===== src/rtl/seq_gen.sv =====
// Serial pattern generator: sends a latched bit pattern MSB-first, repeated with optional idle gaps.
// Latency 1 cycle from accept to first bit; in_ready only in IDLE, descriptor inputs ignored otherwise.
module seq_gen #(
    parameter int MAX_LEN = 8,
    parameter int CNT_W   = 4
) (
    input  logic               clk,
    input  logic               rst,
    input  logic               in_valid,
    output logic               in_ready,
    input  logic [MAX_LEN-1:0] in_pattern,
    input  logic [4:0]         in_len,
    input  logic [CNT_W-1:0]   in_reps,
    input  logic [CNT_W-1:0]   in_gap,
    input  logic               abort,
    output logic               x,
    output logic               x_valid,
    output logic               busy,
    output logic               done
);

    localparam logic [4:0] MAX_LEN_W = 5'(MAX_LEN);

    typedef enum logic [1:0] {
        IDLE = 2'd0,
        SEND = 2'd1,
        GAP  = 2'd2
    } state_t;

    state_t state, state_n;

    // pat_q holds the pattern left-aligned so the first bit is always the MSB;
    // sh_q is the working copy shifted once per sent bit.
    logic [MAX_LEN-1:0] pat_q, pat_n;
    logic [MAX_LEN-1:0] sh_q, sh_n;
    logic [4:0]         len_q, len_n;
    logic [CNT_W-1:0]   gap_q, gap_n;
    logic [4:0]         bit_q, bit_n;
    logic [CNT_W-1:0]   rep_q, rep_n;
    logic [CNT_W-1:0]   gcnt_q, gcnt_n;
    logic               x_n, xv_n, done_n, busy_n;

    logic [4:0]         len_eff;
    logic [4:0]         shamt;
    logic [MAX_LEN-1:0] aligned;

    always_comb begin
        len_eff = ((in_len == 5'd0) || (in_len > MAX_LEN_W)) ? MAX_LEN_W : in_len;
        shamt   = MAX_LEN_W - len_eff;
        aligned = in_pattern << shamt;
    end

    assign in_ready = (state == IDLE);

    always_comb begin
        state_n = state;
        pat_n   = pat_q;
        sh_n    = sh_q;
        len_n   = len_q;
        gap_n   = gap_q;
        bit_n   = bit_q;
        rep_n   = rep_q;
        gcnt_n  = gcnt_q;
        x_n     = 1'b0;
        xv_n    = 1'b0;
        done_n  = 1'b0;

        case (state)
            IDLE: begin
                if (in_valid) begin
                    state_n = SEND;
                    pat_n   = aligned;
                    sh_n    = aligned << 1;
                    len_n   = len_eff;
                    gap_n   = in_gap;
                    rep_n   = in_reps;
                    bit_n   = len_eff - 5'd1;
                    x_n     = aligned[MAX_LEN-1];
                    xv_n    = 1'b1;
                end
            end
            SEND: begin
                if (abort) begin
                    state_n = IDLE;
                end else if (bit_q != 5'd0) begin
                    bit_n = bit_q - 5'd1;
                    x_n   = sh_q[MAX_LEN-1];
                    xv_n  = 1'b1;
                    sh_n  = sh_q << 1;
                end else if (rep_q != '0) begin
                    rep_n = rep_q - CNT_W'(1);
                    if (gap_q != '0) begin
                        state_n = GAP;
                        gcnt_n  = gap_q;
                    end else begin
                        bit_n = len_q - 5'd1;
                        x_n   = pat_q[MAX_LEN-1];
                        xv_n  = 1'b1;
                        sh_n  = pat_q << 1;
                    end
                end else begin
                    state_n = IDLE;
                    done_n  = 1'b1;
                end
            end
            GAP: begin
                if (abort) begin
                    state_n = IDLE;
                end else if (gcnt_q == CNT_W'(1)) begin
                    state_n = SEND;
                    bit_n   = len_q - 5'd1;
                    x_n     = pat_q[MAX_LEN-1];
                    xv_n    = 1'b1;
                    sh_n    = pat_q << 1;
                end else begin
                    gcnt_n = gcnt_q - CNT_W'(1);
                end
            end
            default: begin
                state_n = IDLE;
            end
        endcase

        busy_n = (state_n != IDLE);
    end

    always_ff @(posedge clk) begin
        if (rst) begin
            state   <= IDLE;
            pat_q   <= '0;
            sh_q    <= '0;
            len_q   <= '0;
            gap_q   <= '0;
            bit_q   <= '0;
            rep_q   <= '0;
            gcnt_q  <= '0;
            x       <= 1'b0;
            x_valid <= 1'b0;
            busy    <= 1'b0;
            done    <= 1'b0;
        end else begin
            state   <= state_n;
            pat_q   <= pat_n;
            sh_q    <= sh_n;
            len_q   <= len_n;
            gap_q   <= gap_n;
            bit_q   <= bit_n;
            rep_q   <= rep_n;
            gcnt_q  <= gcnt_n;
            x       <= x_n;
            x_valid <= xv_n;
            busy    <= busy_n;
            done    <= done_n;
        end
    end

endmodule

===== config.mk =====
export PLATFORM = ihp-sg13g2
export DESIGN_NAME = seq_gen
export DESIGN_NICKNAME = d
export VERILOG_FILES = /design/src/rtl/seq_gen.sv
export SDC_FILE = /design/constraint.sdc
export NUM_CORES = 1
export LEC_CHECK = 0
export BUFFER_PORTS_ARGS = -buffer_cell sg13g2_buf_2
export CAP_MARGIN = 20
export CORE_MARGIN = 20
export CORE_UTILIZATION = 59
export CTS_CLUSTER_DIAMETER = 100
export DETAILED_ROUTE_END_ITERATION = 16
export PLACE_DENSITY = 0.82
export RECOVER_POWER = 100
export SETUP_SLACK_MARGIN = 0.2
export SYNTH_ARGS = -nofsm -noshare
export SYNTH_HDL_FRONTEND = slang
export SYNTH_SLANG_ARGS = --single-unit

===== constraint.sdc =====
create_clock -name clk -period 1.35 [get_ports clk]
set_input_delay 0.27 -clock clk [delete_from_list [all_inputs] [get_ports clk]]
set_output_delay 0.27 -clock clk [all_outputs]
set_load 0.02 [all_outputs]

==> results of run 1 <==
-- flip-flops by register name, indices dropped and copies added (netlist names) --
name and flops:
bit_q 5, busy 1, done 1, gap_q 4, gcnt_q 4, len_q 4
pat_q 8, rep_q 4, sh_q 7, state 2, x 1, x_valid 1
-- cell families after synthesis --
group,synth area share
simple gates,0.254
compound gates,0.202
flops,0.438
buf+inv,0.0544
mux,0.0348
xor+xnor,0.0154
other cells,0.00154
-- final timing paths --
| check | endpoint | cells after the start |
|---|---|---|
| setup reg to reg | sh_q[4] | 7 |
| hold / removal | gap_q[0] | 3 |
| setup / recovery | sh_q[4] | 7 |
| hold reg to reg | pat_q[6] | 2 |
-- power breakdown --
group / total [mW] / switching (mW) / internal [mW]
Combinational: 0.569 / 0.323 / 0.246
Sequential: 1.83 / 0.0389 / 1.79
Clock: 0.558 / 0.299 / 0.259
Total: 2.96 / 0.660 / 2.30
-- cells in the mapped netlist, types with 2 or more instances --
cell / n
buf_4: 3
nand2b_1: 10
mux2_1: 9
buf_2: 5
or3_1: 3
nor3_1: 13
a21o_1: 3
or2_1: 6
nor2_1: 28
nand2b_2: 2
nor4_2: 4
a221oi_1: 12
nand3_1: 9
inv_1: 13
buf_1: 10
nor2b_1: 8
o21ai_1: 32
nand4_1: 4
xor2_1: 3
xnor2_1: 2
dfrbpq_1: 42
and2_1: 10
a22oi_1: 16
nand2_1: 29
a21oi_1: 30
-- area by class of cell --
cell class | count | area (µm²)
clock buffer | 9 | 131
multi-input combinational | 239 | 2410
tie | 42 | 305
fill | 308 | 1440
clock inverter | 6 | 32.7
timing repair buffer | 107 | 922
sequential | 42 | 2070
inverter | 13 | 70.8
-- placed cells by master, fill, tap and decap left out, drive strengths merged, types with 11 or more instances in the layout --
cell type,netlist,routed
buf,19,116
tiehi,1,42
dfrbpq,42,42
o21ai,32,32
nand2,30,30
a21oi,30,30
nor2,29,29
inv,13,19
a22oi,16,16
nor3,14,14
a221oi,12,12
nand2b,12,12
and2,11,11
-- through the flow --
stage / instance area [µm²] / hold slack (ns) / utilization / cells / total power [mW]
6_report: 5940 / 0.215 / 0.804 / 458 / 2.96
5_1_grt: 5940 / 0.198 / 0.804 / 458 / 3.07
4_1_cts: 5830 / 0.200 / 0.789 / 447 / 2.89
3_5_place_dp: 5410 / 0.295 / 0.732 / 408 / 2.28
3_3_place_gp: 5410 / 0.290 / 0.732 / 408 / 2.27
2_1_floorplan: 5020 / 0.274 / - / 355 / 2.14
-- critical path, delay by kind of cell, from the launching register on --
family,cells,cell delay (ns)
AOI/OAI and AO/OA,3,0.44
buffers and inverters,1,0.13
DFF,1,0.19
and+or+nand+nor,3,0.56
-- what timing repair did --
item,4_1_cts,5_1_grt
endpoints found under the setup margin,25,29
pin swaps,13,12
gates resized for setup,21,11
setup buffers,24,11
-- layer usage --
| layer | routed length (µm) | global-route usage | part of all wire | vias to the layer above |
|---|---|---|---|---|
| Metal1 | - | - | - | 1384 |
| Metal2 | 5530 | 0.222 | 0.51 | 1310 |
| Metal3 | 4450 | 0.134 | 0.41 | 164 |
| Metal4 | 879 | 0.00143 | 0.081 | 0 |
| Metal5 | 0 | 0 | 0 | - |
==> metrics.md, run 1 <==
| Metric | Value |
|---|---|
| Status | `complete, but fails checks` |
| Failing checks | `negative setup slack` |
| Synth top area share | `0.438` |
| CTS tree | `done` |
| Remaining DRCs | `0` |
| Max_cap viols | `0` |
| Critical R2R Launch | `bit_q[1]` |
| Tap Count | `0` |
| Buffers on Ports | `29` |
| Final setup vio count | `18` |
| Row count | `22` |
| RSZ-0062 raised after global routing | `yes` |
| CP Max Fanout | `6` |
| Total Routing Usage GR | `0.0868` |
| Worst path cell trace | `nor4_2, nand2b_2, o21ai_1, nand2_2, buf_2, o21ai_1, a21oi_2` |
| Syn Area/Cell | `between 10 and 15 µm²` |
| First drt pass iteration count | `4` |
| Post-Route WL | `roughly 11000 µm` |
| VDD IR-drop max | `between 3 and 4 mV` |
| HPWL after DPL | `approximately 7000 µm` |
| Fin. max-slew vios | `0` |
| CTS buffer count | `9` |
| Normalized max-slew margin | `0.911` |
| Via density per instance | `6.24` |
| Placer Congestion | `between 0.5 and 0.6` |
| Max-fanout violation count | `0` |
| Crit share post-route | `1.08` |
| Initial antenna violation count | `0` |
| Clock skew | `just under 0.007 ns` |
| Hold Path Class | `in -> reg` |
| Worst EP arrival | `between 1.5 and 2 ns` |
| Worst Setup SP | `bit_q[1]` |
| Critical path's slowest cell | `o21ai_1` |
| Biggest area consumer among synthesized cells | `dfrbpq_1` |
| Post-Syn Area | `approximately 0.0047 mm²` |
| Fmax | `a little under 700 MHz` |
| Initial Util | `0.636` |
| Cts hold-fix bufs | `0` |
| Pre-CTS WS | `about 0.063 ns` |
| P&R area growth vs syn | `26.4%` |
| Core Footprint | `approximately 0.0074 mm²` |
| Pwr dens | `about 500 mW/mm²` |
| Startpoint Class | `flop` |
| DIE HEIGHT | `around 130 µm` |
| Endpoints failing hold | `0` |
| Share of layout cells above drive strength 1 | `0.157` |
| CTS clk-pin slew, worst paths | `0.05 ns` |
| Sink Count | `between 40 and 50` |
| Slew @ Worst Pin | `0.223 ns` |
| Cells after Synth | `314` |
| CP Capture Type | `flop` |
| Yosys warning total | `1` |
| GRT overflow | `0` |
| Final net count | `479` |
| Final ANT Viol Nets | `0` |
| Synth Register Bits | `42` |
| Hold_sp | `in_gap[0]` |
| Die Wd | `129 µm` |
| Netlist cell types | `33` |
| Fin crit period | `between 1 and 1.5 ns` |
| Clock latency on the worst-skew pair | `between 0.2 and 0.25 ns` |
| Ports | `30` |
| Die area | `approximately 0.017 mm²` |
| Register area share after synthesis | `0.438` |
| Top cells by area, synth | `dfrbpq_1 (44%), o21ai_1 (6.2%), a21oi_1 (5.8%), nand2_1 (4.5%), nor2_1 (4.3%)` |
| Synth Flop Type | `dfrbpq_1` |
| Worst setup margin | `-0.110 ns` |
| Largest net degree at the start of global routing | `9` |
| Vias in the first global route | `about 2700` |
| Drt first-iter violations | `~180` |
| Critical Path RT | `~1.5 ns` |
| Leak Pwr | `125 nW` |
| CTS max path bufs | `2` |
| CTS Root Cell | `buf_4` |
| Number of diodes | `0` |
| Final setup TNS | `-0.855 ns` |
| Most common cell on crit path | `o21ai_1` |
| Vias | `about 2900` |
| First-pass GRT wire length | `roughly 16000 µm` |
| Critical path's largest stage delay | `0.24 ns` |
| Reg2reg setup slack | `-0.11 ns` |
| Average wire per standard cell | `roughly 24 µm` |
| H-tree lvl count | `3` |
| Crit path kind | `reg -> reg` |
Power figures use the tool's default switching activity.
==> inputs of run 2 (changes only) <==
--- a/config.mk
+++ b/config.mk
@@ -9,8 +9,8 @@
 export CAP_MARGIN = 20
 export CORE_MARGIN = 20
 export CORE_UTILIZATION = 59
-export CTS_CLUSTER_DIAMETER = 100
 export DETAILED_ROUTE_END_ITERATION = 16
+export GPL_TIMING_DRIVEN = 0
 export PLACE_DENSITY = 0.82
 export RECOVER_POWER = 100
 export SETUP_SLACK_MARGIN = 0.2
==> run 2 against run 1 <==
Effect of this change: the flow still finishes with violations (negative setup slack); register-to-register slack lost 0.16 ns; clock power increased by 1%; non-clock buffer count grew 2; cell count rose by 0.44%; hold slack worse by 0.0034 ns; flip-flop and latch count stayed put; via count is 3.5% higher; routed wire length is 20% higher; sequential power hardly changed; largest cell class unchanged.
==> metrics.md, run 2 (synthesized netlist as in run 1, its figures left out) <==
| Metric | Value |
|---|---|
| Endpoints failing hold | `0` |
| Drt first-iter violations | `about 260` |
| CTS max path bufs | `2` |
| GRT overflow | `0` |
| Largest regs | `pat_q x8, sh_q x7, bit_q x5` |
| Reg2reg setup slack | `-0.27 ns` |
| Critical R2R Launch | `bit_q[3]` |
| Status | `complete, but fails checks` |
| R2R Path End | `bit_q[4]` |
| RSZ-0062 raised after global routing | `yes` |
| Final setup TNS | `-1.37 ns` |
| Worst Setup SP | `bit_q[3]` |
| Worst setup path end | `bit_q[4]` |
| Total Routing Usage GR | `0.103` |
| Critical Path RT | `~1.5 ns` |
| CTS Root Cell | `buf_4` |
| Ports | `30` |
| Commonest non-fill, non-tap cell in the layout | `buf_1` |
| DP Area | `approximately 0.0054 mm²` |
| Final cell count without fillers | `between 400 and 500` |
| Fin. max-slew vios | `0` |
| Share of layout cells above drive strength 1 | `0.213` |
| HPWL after DPL | `slightly below 8000 µm` |
| Average wire per standard cell | `between 20 and 30 µm` |
| Clock latency on the worst-skew pair | `0.23 ns` |
| Crit share post-route | `1.20` |
| Hold_sp | `in_gap[0]` |
| Row count | `22` |
| Pre-CTS WS | `-0.253 ns` |
| Max reg flops | `8` |
| Failing checks | `negative setup slack` |
| Startpoint Class | `flop` |
| Largest net degree at the start of global routing | `9` |
| Initial antenna violation count | `0` |
| Final ANT Viol Nets | `0` |
| CP Capture Type | `flop` |
| Core Footprint | `0.00738 mm²` |
| Leak Pwr | `roughly 120 nW` |
| Tap Count | `0` |
| Number of diodes | `0` |
| P&R area growth vs syn | `32.5%` |
| Slew @ Worst Pin | `0.292 ns` |
| VDD IR-drop max | `about 6.4 mV` |
| Buffers on Ports | `28` |
| Fmax | `617 MHz` |
| Hold Path Class | `in -> reg` |
| Fin area | `a little over 0.006 mm²` |
| First drt pass iteration count | `4` |
| Remaining DRCs | `0` |
| Cts hold-fix bufs | `0` |
| Register Area | `about 0.0021 mm²` |
| Post-Route WL | `~13000 µm` |
| Placer Congestion | `~0.50` |
| PnR Total Power | `a little over 3 mW` |
| Sink Count | `42` |
| Max_cap viols | `0` |
| DIE HEIGHT | `approximately 130 µm` |
| Vias | `2958` |
| Via density per instance | `roughly 6.4` |
| Max-fanout violation count | `0` |
| Initial Util | `0.636` |
| Pwr dens | `~500 mW/mm²` |
| Fin crit period | `1.62 ns` |
| H-tree lvl count | `3` |
| Vias in the first global route | `between 2000 and 3000` |
| Die Wd | `129 µm` |
| Clock skew | `between 0.01 and 0.015 ns` |
| CTS tree | `done` |
| R2R cell count | `14` |
| First-pass GRT wire length | `approximately 19000 µm` |
| Crit path kind | `reg -> reg` |
| Final setup vio count | `25` |
| Die area | `approximately 0.017 mm²` |
| Post-Place Cells | `between 300 and 400` |
| CP Max Fanout | `2` |
| Worst EP arrival | `~1.7 ns` |
| CTS clk-pin slew, worst paths | `around 0.05 ns` |
| Area used by multi-input combinational logic | `roughly 0.0024 mm²` |
| Largest register by flop count | `pat_q` |
| Final net count | `481` |
| Fill count | `around 280` |
| Worst setup margin | `-0.272 ns` |
| CTS buffer count | `9` |
| Most frequent cells in the layout | `buf_1 (51), tiehi (42), buf_2 (39)` |
| Normalized max-slew margin | `0.883` |
==> run 2: cell types whose count changed in the layout (fill, tap and decap cells not counted), sizes merged <==
cell	change
buf	+2
==> run 2: through the flow <==
stage | hold WS (ns) | util
2_1_floorplan | 0.274 | -
3_3_place_gp | 0.284 | 0.714
3_5_place_dp | 0.290 | 0.730
4_1_cts | 0.202 | 0.823
5_1_grt | 0.191 | 0.843
6_report | 0.212 | 0.843
==> run 2: what timing repair did <==
action	4_1_cts	5_1_grt
setup buffers	36	10
setup endpoints to repair	33	36
gates cloned	0	0
pin swaps	33	21
gates resized for setup	51	18
==> run 2: worst min path at each step <==
stage | endpoint | slack (ns) | depth (start not counted)
after global placement | pat_q[1] | 0.28 | 2
after global routing | gap_q[0] | 0.19 | 3
final | gap_q[0] | 0.21 | 3
after detailed placement | pat_q[1] | 0.29 | 2
after CTS | gap_q[0] | 0.20 | 3
after floorplan | pat_q[1] | 0.27 | 2
==> run 2: worst max-delay path, cell delays in order, from the launching register on <==
cell and delay, ns:
dfrbpq_2 0.20, nor4_2 0.20, buf_1 0.13, buf_1 0.08, buf_1 0.07, buf_1 0.07
buf_1 0.07, buf_1 0.07, buf_1 0.07, buf_1 0.07, buf_1 0.08, buf_2 0.09
nor2_2 0.04, o21ai_1 0.16, a21oi_2 0.10
==> run 2: cell type report <==
cell class	count	share of cell area
Multi-Input combinational cell	239	0.392
Sequential cell	42	0.332
Clock buffer	9	0.0210
Timing Repair Buffer	90	0.151
Buffer	19	0.0373
Clock inverter	6	0.00525
Inverter	13	0.0117
Tie cell	42	0.0490
==> run 2: where the power goes <==
group	switching (mW)	internal (mW)	total [mW]
clock network	0.306	0.259	0.565
registers	0.0497	1.79	1.84
logic	0.367	0.319	0.687
==> run 2: metal layers <==
layer   routed length, µm  GRT usage  vias to the layer above
Metal5                 71          0                        -
Metal3               5270      0.154                      235
Metal4               1710    0.00742                        6
Metal1                  -          -                     1391
Metal2               6000      0.263                     1326
==> inputs of run 3 (changes only) <==
--- a/config.mk
+++ b/config.mk
@@ -7,10 +7,10 @@
 export LEC_CHECK = 0
 export BUFFER_PORTS_ARGS = -buffer_cell sg13g2_buf_2
 export CAP_MARGIN = 20
-export CORE_MARGIN = 20
+export CORE_MARGIN = 22
 export CORE_UTILIZATION = 59
 export DETAILED_ROUTE_END_ITERATION = 16
-export GPL_TIMING_DRIVEN = 0
+export GPL_TIMING_DRIVEN = 1
 export PLACE_DENSITY = 0.82
 export RECOVER_POWER = 100
 export SETUP_SLACK_MARGIN = 0.2
==> run 3 against run 2 <==
Effect of this change: the run now ends clean; critical path depth decreased by 7; register-to-register slack improved by 0.36 ns; maximum frequency increased by 29%; critical endpoint is now busy; highest routed layer is now Metal4.
==> metrics.md, run 3 (synthesized netlist as in run 1, its figures left out) <==
| Metric | Value |
|---|---|
| Most frequent cells in the layout | `buf_1 (57), tiehi (42), dfrbpq_1 (38)` |
| Initial antenna violation count | `0` |
| H-tree lvl count | `3` |
| HPWL after DPL | `7150 µm` |
| Metal3 wire length | `between 4000 and 5000 µm` |
| CP Max Fanout | `7` |
| PnR Total Power | `2.90 mW` |
| First drt pass iteration count | `4` |
| RSZ-0062 raised after global routing | `yes` |
| Crit path kind | `reg -> reg` |
| Fin. max-slew vios | `0` |
| Detail Route Metal4 WL | `between 500 and 600 µm` |
| Worst EP arrival | `1.35 ns` |
| Tap Count | `0` |
| Die area | `0.0178 mm²` |
| Clock latency on the worst-skew pair | `roughly 0.23 ns` |
| Slew @ Worst Pin | `about 0.22 ns` |
| Buffers on Ports | `29` |
| Final setup TNS | `0 ns` |
| DIE HEIGHT | `around 130 µm` |
| Die Wd | `~130 µm` |
| Startpoint Class | `flop` |
| Average wire per standard cell | `around 22 µm` |
| Fmax | `795 MHz` |
| Sink Count | `between 40 and 50` |
| Max-fanout violation count | `0` |
| CTS clk-pin slew, worst paths | `0.05 ns` |
| CTS buffer count | `9` |
| Total Routing Usage GR | `0.0773` |
| First-pass GRT wire length | `approximately 16000 µm` |
| Final setup vio count | `0` |
| Commonest non-fill, non-tap cell in the layout | `buf_1` |
| Share of layout cells above drive strength 1 | `0.146` |
| Via density per instance | `5.94` |
| Metal2 wire length | `5080 µm` |
| Remaining DRCs | `0` |
| Ports | `30` |
| GRT overflow | `0` |
| VDD IR-drop max | `approximately 4.6 mV` |
| Largest regs | `pat_q x8, sh_q x7, bit_q x5` |
| Reg2reg setup slack | `around 0.09 ns` |
| Number of diodes | `0` |
| Max_cap viols | `0` |
| Final net count | `roughly 470` |
| CTS max path bufs | `2` |
| Crit share post-route | `0.931` |
| Vias | `2643` |
| CTS Root Cell | `buf_4` |
| Leak Pwr | `roughly 150 nW` |
| Hold Path Class | `in -> reg` |
| Post-Route WL | `9910 µm` |
| Row count | `23` |
| Endpoints failing hold | `0` |
| Drt first-iter violations | `approximately 170` |
| CP Capture Type | `flop` |
| Normalized max-slew margin | `0.914` |
| Placer Congestion | `slightly above 0.5` |
| P&R area growth vs syn | `23.1%` |
| Status | `finished, final reports clean` |
| Clock skew | `between 0.01 and 0.015 ns` |
| Max reg flops | `8` |
| Initial Util | `0.609` |
| Pwr dens | `between 500 and 600 mW/mm²` |
| Core Footprint | `0.00772 mm²` |
| CTS tree | `done` |
| Final ANT Viol Nets | `0` |
| Vias in the first global route | `between 2000 and 3000` |
| Largest net degree at the start of global routing | `9` |
| Largest register by flop count | `pat_q` |
| Fin crit period | `approximately 1.3 ns` |
| Critical Path RT | `between 1 and 1.5 ns` |
-- run 3: area by class of cell --
type / instances / area, µm²
Inverter: 13 / 70.8
Tie cell: 42 / 305
Sequential cell: 42 / 2060
Clock inverter: 6 / 32.7
Clock buffer: 9 / 131
Multi-Input combinational cell: 239 / 2390
Fill cell: 350 / 1940
Timing Repair Buffer: 94 / 789
-- run 3: timing repair --
action | in CTS | in global routing
endpoints found under the setup margin | 22 | 25
pin swaps | 15 | 12
hold buffers | 0 | 0
resized for setup | 14 | 13
setup buffers | 25 | 6
-- run 3: per-stage QoR --
stage / hold WS (ns) / utilization / area [µm²] / setup WS [ns] / cells
after global placement: 0.287 / 0.692 / 5350 / 0.0445 / 399
final: 0.211 / 0.749 / 5780 / 0.0928 / 445
after detailed placement: 0.292 / 0.692 / 5350 / 0.0576 / 399
after global routing: 0.195 / 0.749 / 5780 / 0.0159 / 445
after floorplan: 0.274 / - / 5020 / 0.201 / 355
after CTS: 0.202 / 0.744 / 5740 / 0.138 / 439
-- run 3: final timing paths --
path	start	endpoint	cells past startpoint
max	bit_q[2]	busy	7
min	in_gap[0]	gap_q[0]	3
max reg2reg	bit_q[2]	busy	7
min reg2reg	pat_q[1]	pat_q[1]	2
-- run 3: report_power, final --
group | internal [mW] | total (mW) | switching [mW]
Combinational | 0.228 | 0.518 | 0.290
Clock | 0.259 | 0.555 | 0.296
Sequential | 1.79 | 1.83 | 0.0414
-- run 3: layer usage --
metal   up-vias  share of wire  GRT usage
Metal1     1362              -          -
Metal2     1165           0.51      0.199
Metal3      116           0.43      0.119
Metal4        0          0.058    0.00211
Metal5        -              0          0
-- run 3: worst max-delay path: stages (launching register included) --
cell and delay [ns]:
dfrbpq_1 0.19, nor4_2 0.17, nand2b_2 0.14, nor4_1 0.18
o21ai_1 0.13, buf_4 0.12, or2_1 0.13, a21oi_1 0.07
